## src/rtl/output_limit_ctrl_pkg.sv

```systemverilog
// Shared state encoding and default word-count width for the output-limit path.
// The vendor-command block sizes its limit registers from OLC_WORD_CNT_W too.
package output_limit_ctrl_pkg;

    localparam int OLC_WORD_CNT_W = 16;

    typedef enum logic [1:0] {
        OLC_IDLE   = 2'd0,
        OLC_ACTIVE = 2'd1,
        OLC_DONE   = 2'd2
    } olc_state_e;

endpackage

```

## src/rtl/output_limit_idle_timer.sv

```systemverilog
// Idle-cycle timer for the ACTIVE phase: counts cycles without a pop and reports
// each TIMEOUT_CYCLES-long stall as one tick in a saturating 8-bit count.
module output_limit_idle_timer #(
    parameter int TIMEOUT_CYCLES = 4096
) (
    input  logic       clk,
    input  logic       rst_n,
    input  logic       active,
    input  logic       rd_en,
    input  logic       clear,
    output logic [7:0] tick_cnt
);

    localparam int CW = (TIMEOUT_CYCLES > 1) ? $clog2(TIMEOUT_CYCLES) : 1;

    logic [CW-1:0] idle_q, idle_d;
    logic [7:0]    tick_q, tick_d;

    always_comb begin
        idle_d = idle_q;
        tick_d = tick_q;
        if (!active || rd_en) begin
            idle_d = '0;
        end else if (idle_q == CW'(TIMEOUT_CYCLES - 1)) begin
            idle_d = '0;
            if (tick_q != 8'hFF) tick_d = tick_q + 8'd1;
        end else begin
            idle_d = idle_q + CW'(1);
        end
        if (clear) tick_d = '0;
    end

    always_ff @(posedge clk or negedge rst_n) begin
        if (!rst_n) begin
            idle_q <= '0;
            tick_q <= '0;
        end else begin
            idle_q <= idle_d;
            tick_q <= tick_d;
        end
    end

    assign tick_cnt = tick_q;

endmodule

```

## src/rtl/output_limit_ctrl.sv

```systemverilog
// Output-limit sequencer: snapshots a FIFO word grant on registration and gates
// exactly that many pops to the high-speed port. Optional OUTPUT_LIMIT_TIMEOUT_EN.
module output_limit_ctrl
    import output_limit_ctrl_pkg::*;
#(
    parameter int WORD_CNT_W     = OLC_WORD_CNT_W,
    parameter int TIMEOUT_CYCLES = 4096
) (
    input  logic                  IFCLK,
    input  logic                  RESET_N,
    input  logic                  output_mode_limit,
    input  logic                  reg_output_limit,
    input  logic [WORD_CNT_W-1:0] output_limit_min,
    input  logic [WORD_CNT_W-1:0] fifo_words,
    input  logic                  fifo_not_empty,
    input  logic                  hs_rd_req,
    output logic                  fifo_rd_en,
    output logic [WORD_CNT_W-1:0] output_limit,
    output logic                  output_limit_done,
    output logic                  output_err_overflow,
    output logic [7:0]            hs_io_timeout
);

    olc_state_e            state_q, state_d;
    logic [WORD_CNT_W-1:0] remaining_q, remaining_d;
    logic [WORD_CNT_W-1:0] output_limit_q, output_limit_d;
    logic                  done_q, done_d;
    logic                  ovf_q, ovf_d;
    logic [WORD_CNT_W-1:0] grant;
    logic                  reg_acc;
    logic                  is_active;
    logic                  cnt_ok;

    always_comb begin
        grant     = (fifo_words >= output_limit_min) ? fifo_words : '0;
        is_active = (state_q == OLC_ACTIVE);
        reg_acc   = reg_output_limit && !is_active;
        cnt_ok    = is_active && (remaining_q != '0);
        fifo_rd_en = hs_rd_req & fifo_not_empty & (output_mode_limit ? cnt_ok : 1'b1);

        state_d        = state_q;
        remaining_d    = remaining_q;
        output_limit_d = output_limit_q;
        done_d         = done_q;

        if (is_active) begin
            // Leaving limit mode abandons the grant but keeps output_limit visible.
            if (!output_mode_limit) begin
                remaining_d = '0;
                state_d     = OLC_DONE;
                done_d      = 1'b1;
            end else if (fifo_rd_en) begin
                remaining_d = remaining_q - WORD_CNT_W'(1);
                if (remaining_q == WORD_CNT_W'(1)) begin
                    state_d = OLC_DONE;
                    done_d  = 1'b1;
                end
            end
        end else if (reg_acc) begin
            output_limit_d = grant;
            if (output_mode_limit && (grant != '0)) begin
                remaining_d = grant;
                state_d     = OLC_ACTIVE;
                done_d      = 1'b0;
            end else begin
                remaining_d = '0;
                state_d     = OLC_DONE;
                done_d      = 1'b1;
            end
        end

        ovf_d = ovf_q;
        if (output_mode_limit && hs_rd_req && !cnt_ok) ovf_d = 1'b1;
        if (reg_acc) ovf_d = 1'b0;
    end

    always_ff @(posedge IFCLK or negedge RESET_N) begin
        if (!RESET_N) begin
            state_q        <= OLC_IDLE;
            remaining_q    <= '0;
            output_limit_q <= '0;
            done_q         <= 1'b1;
            ovf_q          <= 1'b0;
        end else begin
            state_q        <= state_d;
            remaining_q    <= remaining_d;
            output_limit_q <= output_limit_d;
            done_q         <= done_d;
            ovf_q          <= ovf_d;
        end
    end

    assign output_limit        = output_limit_q;
    assign output_limit_done   = done_q;
    assign output_err_overflow = ovf_q;

`ifdef OUTPUT_LIMIT_TIMEOUT_EN
    output_limit_idle_timer #(
        .TIMEOUT_CYCLES(TIMEOUT_CYCLES)
    ) u_idle_timer (
        .clk     (IFCLK),
        .rst_n   (RESET_N),
        .active  (is_active),
        .rd_en   (fifo_rd_en),
        .clear   (reg_acc),
        .tick_cnt(hs_io_timeout)
    );
`else
    logic unused_timeout_cfg;
    assign unused_timeout_cfg = (TIMEOUT_CYCLES != 0);
    assign hs_io_timeout      = '0;
`endif

endmodule

```

## config.mk

```make
export PLATFORM = asap7
export DESIGN_NAME = output_limit_ctrl
export DESIGN_NICKNAME = d
export VERILOG_FILES = /design/src/rtl/output_limit_ctrl_pkg.sv /design/src/rtl/output_limit_idle_timer.sv /design/src/rtl/output_limit_ctrl.sv
export SDC_FILE = /design/constraint.sdc
export NUM_CORES = 1
export LEC_CHECK = 0
export ABC_AREA = 0
export BUFFER_PORTS_ARGS = -buffer_cell BUFx3_ASAP7_75t_R
export CORE_AREA = 1 1 7.7 12.8
export CORNER = TC
export CTS_CLUSTER_DIAMETER = 40
export DETAILED_ROUTE_END_ITERATION = 8
export DIE_AREA = 0 0 8.7 13.8
export PLACE_DENSITY = 0.89
export SLEW_MARGIN = 20
export SYNTH_ARGS = -nofsm -noshare
export SYNTH_HDL_FRONTEND = slang
export SYNTH_SLANG_ARGS = --single-unit
```

## constraint.sdc

```tcl
# times in ps, capacitances in fF
create_clock -name IFCLK -period 310 [get_ports IFCLK]
set_clock_uncertainty 5 [all_clocks]
set_input_delay 15.5 -clock IFCLK [delete_from_list [all_inputs] [get_ports IFCLK]]
set_output_delay 15.5 -clock IFCLK [all_outputs]
set_load 1 [all_outputs]
```

# Word-level counts from Yosys, hierarchy flattened
# Index checks and enable logic that the tools add are counted.
# Widths: inputs -> output; s select.
[totals] out_inout_bits=27 elab_cells=49 reg_bits=36
[op_classes] n_eq_ne=4 muxes=21 magnitude_cmp=1 bitwise=3 n_reduce_logical=14 addsub=1
[op_table] op="$mux 16" count=6
[op_table] op="$reduce_bool 16->1" count=2
[op_table] op="$eq 16x1->1 const B" count=1
[op_table] op="$ge 16x16->1" count=1
[op_table] op="$sub 16x1->16 const B" count=1
[op_table] op="$mux 2" count=6
[op_table] op="$mux 1" count=9
[op_table] op="$logic_and 1x1->1" count=5
[op_table] op="$reduce_and 2->1" count=2
[op_table] op="$reduce_bool 2->1" count=2
[op_table] op="$ne 3x2->1 const B" count=1
[op_table] op="$ne 3x3->1 const B" count=1
[op_table] op="$reduce_and 3->1" count=1
[op_table] op="$and 1x1->1" count=2
[op_table] op="$eq 2x1->1 const B" count=1
[op_table] op="$logic_not 1->1" count=2
[op_table] op="$not 1->1" count=1

# Longest topological paths before layout
[logic_depth] word_depth=7 depth_mapped=9 ltp_nobuf=7

# Worst setup path after synthesis
# No wires, ideal clock.
[synth_timing] kind="register to register" from="register remaining_q[2]" to="register remaining_q[11]" setup_time_ps=8.4 synth_period_minus_slack_ps=327.7 path_buffers=2 path_slack_ps=-17.7 stages_incl_launch_ff=9 arrival_ps=314.3 required_ps=296.6 path_cell_list="DFFASRHQNx1 > AND4x1 > AND4x2 > AOI21x1 > AO221x1 > BUFx6f > BUFx6f > AO32x1 > AO21x2"
[synth_between] elab_chain_len=6
[synth_lines] element="start, declared" line_no="output_limit_ctrl.sv:25" rtl="logic [WORD_CNT_W-1:0] remaining_q, remaining_d;"
[synth_lines] element="start signal, assigned" line_no="output_limit_ctrl.sv:86" rtl="remaining_q <= remaining_d;"
[synth_lines] element="parallel branches: the longest is 6 deep, another holds $sub 16x1->16"
# Several ways; the timed one is not identified. The select of a mux whose other input is x is not followed.
# A chain may end at the register's enable or synchronous reset.

# Worst setup path in the final report
[layout_timing] from="register remaining_q[5]" to="register remaining_q[11]"
# Same word-level chain as after synthesis.

==> results.cfg <==
[run_status]
outcome = finished with violations
failed_checks = setup timing

[logic_synthesis]
ys_ff_latch = 36
synthesis.area_sq_um = 37.68
yosysWarnings = 1
synth-seq-area-share = 0.3622
synth_cells = 287
syn_area_per_cell_sq_um = 0.1313
synthDistinctLibCells = 36

[routing]
drt-pass1-iter-count = 4
drc = 0
ant_nets = 0
drt-total-wl_um = 958
wl_per_cell_um = 1.886
via_per_inst = 6.449
num_vias = 3276
drt_iter0_markers = 76

[final_layout]
layout-drive-gt1-share = 0.4147
diodes = 0
synthToLayoutAreaGrowth_pct = 33.24
mostFrequentLayoutCells = 81 x BUFx3, 45 x INVx1, 36 x DFFASRHQNx1, 36 x TIEHIx1, 27 x AND2x2
nets = 459
final_common_cell = BUFx3

[timing]
slew_violations = 0
worst_pin_slew_ps = 170.9
grt_setup_unrepaired = yes
setup-violations-final = 1
min_period_ps = 310.2
fmax_mhz = 3223
holdWs_ps = 4.163
fin_ws_ps = -0.2336
post-route-period-util = 1.001
max-slew-margin-rel = 0.4660
hold_viol_final = 0

[pwr]
p_sw_frac = 0.3384
cellLeakagePower_nw = 37.47
power_frac_clock = 0.259
pwr-share-comb = 0.449
pwr-share-seq = 0.292
peakVddDrop_v = 0.003745
switchingPower_mw = 0.1481
power_mw = 0.4377
power.internal_mw = 0.2896
powerDensity_nw_per_um2 = 8720

[clocking]
cts.htree.levels = 2
cts_buffers = 5
ctsLongestPathBuffers = 2
clkSlewWorstSetupHoldPaths_ps = 23
cts-root-buf = BUFx4
clock_latency_ps = 56
cts_tree = done
clock-sinks = 36

[global_routing]
grt_pass1_vias = 3257
grtUsagem3 = 0.2465
grt.overflow.total = 0
grt_pass1_wl_mm = 1.545
grt_most_used_layer = M3
grt_util_m2 = 0.1738
grt_max_degree = 37
grtUsageTotal = 0.1007
grtUsagem4 = 0.02379

[critical_path]
cp_slowest_stage_delay_ps = 62
path_depth = 8
crit_end = remaining_q[11]$_DFFE_PN0P_
cp.required_ps = 344
path_buf_inv = 1
r2r_setup_slack_ps = -0.2
worst_setup_path_start_kind = flop
critical_path_class = flop to flop
r2r-end = remaining_q[11]$_DFFE_PN0P_
reg2reg_depth = 8
path_cells = AND4x1, AND4x2, AOI21x1, AO221x2, BUFx6f, OAI21x1, AO32x1, AO21x2
crit_slowest_cell = DFFASRHQNx1
arrival_ps = 345
cp-end-kind = flop
cp-startpoint = remaining_q[5]$_DFFE_PN0P_
cp_max_fo = 7
rr_startpoint = remaining_q[5]$_DFFE_PN0P_
critical-path-top-delay-family = compound AO/OA/AOI/OAI gates

[worst_hold_path]
hold_class = input port to asynchronous set/reset pin

[placed_design]
dpl_worst_slack_ps = -16.48
numPortBuffers = 56
routabilityCongestion = 0.5309
hpwl_um = 696.2

[floorplanning]
core_area_sq_um = 77.11
die_area_sq_um = 120.1
die_height_um = 13.80
start_util = 0.4886
io_pins = 65
die_w_um = 8.700
rows = 43

[flow_run]
drv_cap = 0
## worst min-delay path: stages
cell and delay (ps):
BUFx2 13, BUFx3 15, BUFx2 65
## power groups by stage
| stage | clock network [mW] | logic, mW | registers [mW] |
|---|---|---|---|
| 3_3_place_gp | 0 | 0.182 | 0.131 |
| 4_1_cts | 0.113 | 0.194 | 0.128 |
| 3_5_place_dp | 0 | 0.185 | 0.131 |
| 5_1_grt | 0.118 | 0.204 | 0.129 |
| 6_report | 0.113 | 0.197 | 0.128 |
| 2_1_floorplan | 0 | 0.124 | 0.135 |
## registers in the layout, summed over array words and instances (netlist names)
signal	count
remaining_q	16
output_limit	16
output_err_overflow	1
state_q	2
output_limit_done	1
## through the flow
| step | util | TNS (ps) | instance area, sq um | instances |
|---|---|---|---|---|
| after floorplan | - | -182.9 | 39.57 | 329 |
| after global placement | 0.6092 | -23.43 | 46.98 | 472 |
| after detailed placement | 0.6092 | -84.63 | 46.98 | 472 |
| after CTS | 0.6510 | 0 | 50.20 | 508 |
| after global routing | 0.6510 | -36.07 | 50.20 | 508 |
| final | 0.6510 | -0.2336 | 50.20 | 508 |
## routing by layer
layer / up-vias / wire, um
M5: 0 / 48
M3: 229 / 570
M2: 1776 / 264
M4: 51 / 74
M1: 1220 / -
M7: - / 0
M6: 0 / 0
## area by class of cell
type                            count  area (sq um)
Tie cell                           44         1.925
Clock buffer                        8         1.094
Timing Repair Buffer              107         9.200
Fill cell                         366         26.91
Tap cell                           86         2.508
Inverter                           45         1.968
Multi-Input combinational cell    182         19.86
Sequential cell                    36         13.65
## synthesized netlist by cell type, drive strengths merged
master / n / share of area
AND5: 2 / 0.011
NOR2: 4 / 0.0093
OAI21: 5 / 0.015
AO21: 23 / 0.054
TIEHI: 1 / 0.0012
TIELO: 1 / 0.0012
MAJ: 3 / 0.010
OR3: 6 / 0.014
OA211: 8 / 0.025
OAI22: 1 / 0.0039
OR2: 1 / 0.0023
NAND2: 4 / 0.0093
OR4: 2 / 0.0054
AO32: 3 / 0.0093
AND3: 25 / 0.058
OA21: 7 / 0.019
OR5: 2 / 0.0062
XNOR2: 7 / 0.031
AND2: 27 / 0.063
AO221: 7 / 0.027
BUF: 22 / 0.058
AOI21: 11 / 0.034
AOI22: 1 / 0.0039
XOR2: 3 / 0.013
INV: 45 / 0.052
AND4: 9 / 0.025
DFFASRHQN: 36 / 0.36
AOI221: 2 / 0.011
AO22: 19 / 0.066
## cells by family (layout without fill, tap and decap cells)
group,after synthesis,count (layout),share of synthesized area
compound gates,87,87,0.2686
xor+xnor,10,10,0.04334
fa+ha+maj,3,3,0.01045
buf+inv,67,160,0.1103
flops,36,36,0.3622
other cells,2,44,0.002322
simple gates,82,82,0.2028
## what timing repair did
action	in CTS	in global routing
pin swaps	8	3
endpoints found under the setup margin	12	10
hold endpoints to repair	65	0
gates resized for setup	2	0
setup buffers	4	0
hold buffers	21	0
cloned	3	0
## how the worst min path moves through the flow
stage                                       to  slack [ps]
2_1_floorplan    output_limit_done$_DFFE_PN1P_         -16
3_3_place_gp   output_err_overflow$_DFFE_PN0P_          30
3_5_place_dp   output_err_overflow$_DFFE_PN0P_          30
4_1_cts           output_limit[11]$_DFFE_PN0P_           4
5_1_grt           output_limit[11]$_DFFE_PN0P_           5
6_report                state_q[0]$_DFFE_PN0P_           4
Note: power is estimated with default switching activity, not from simulation.
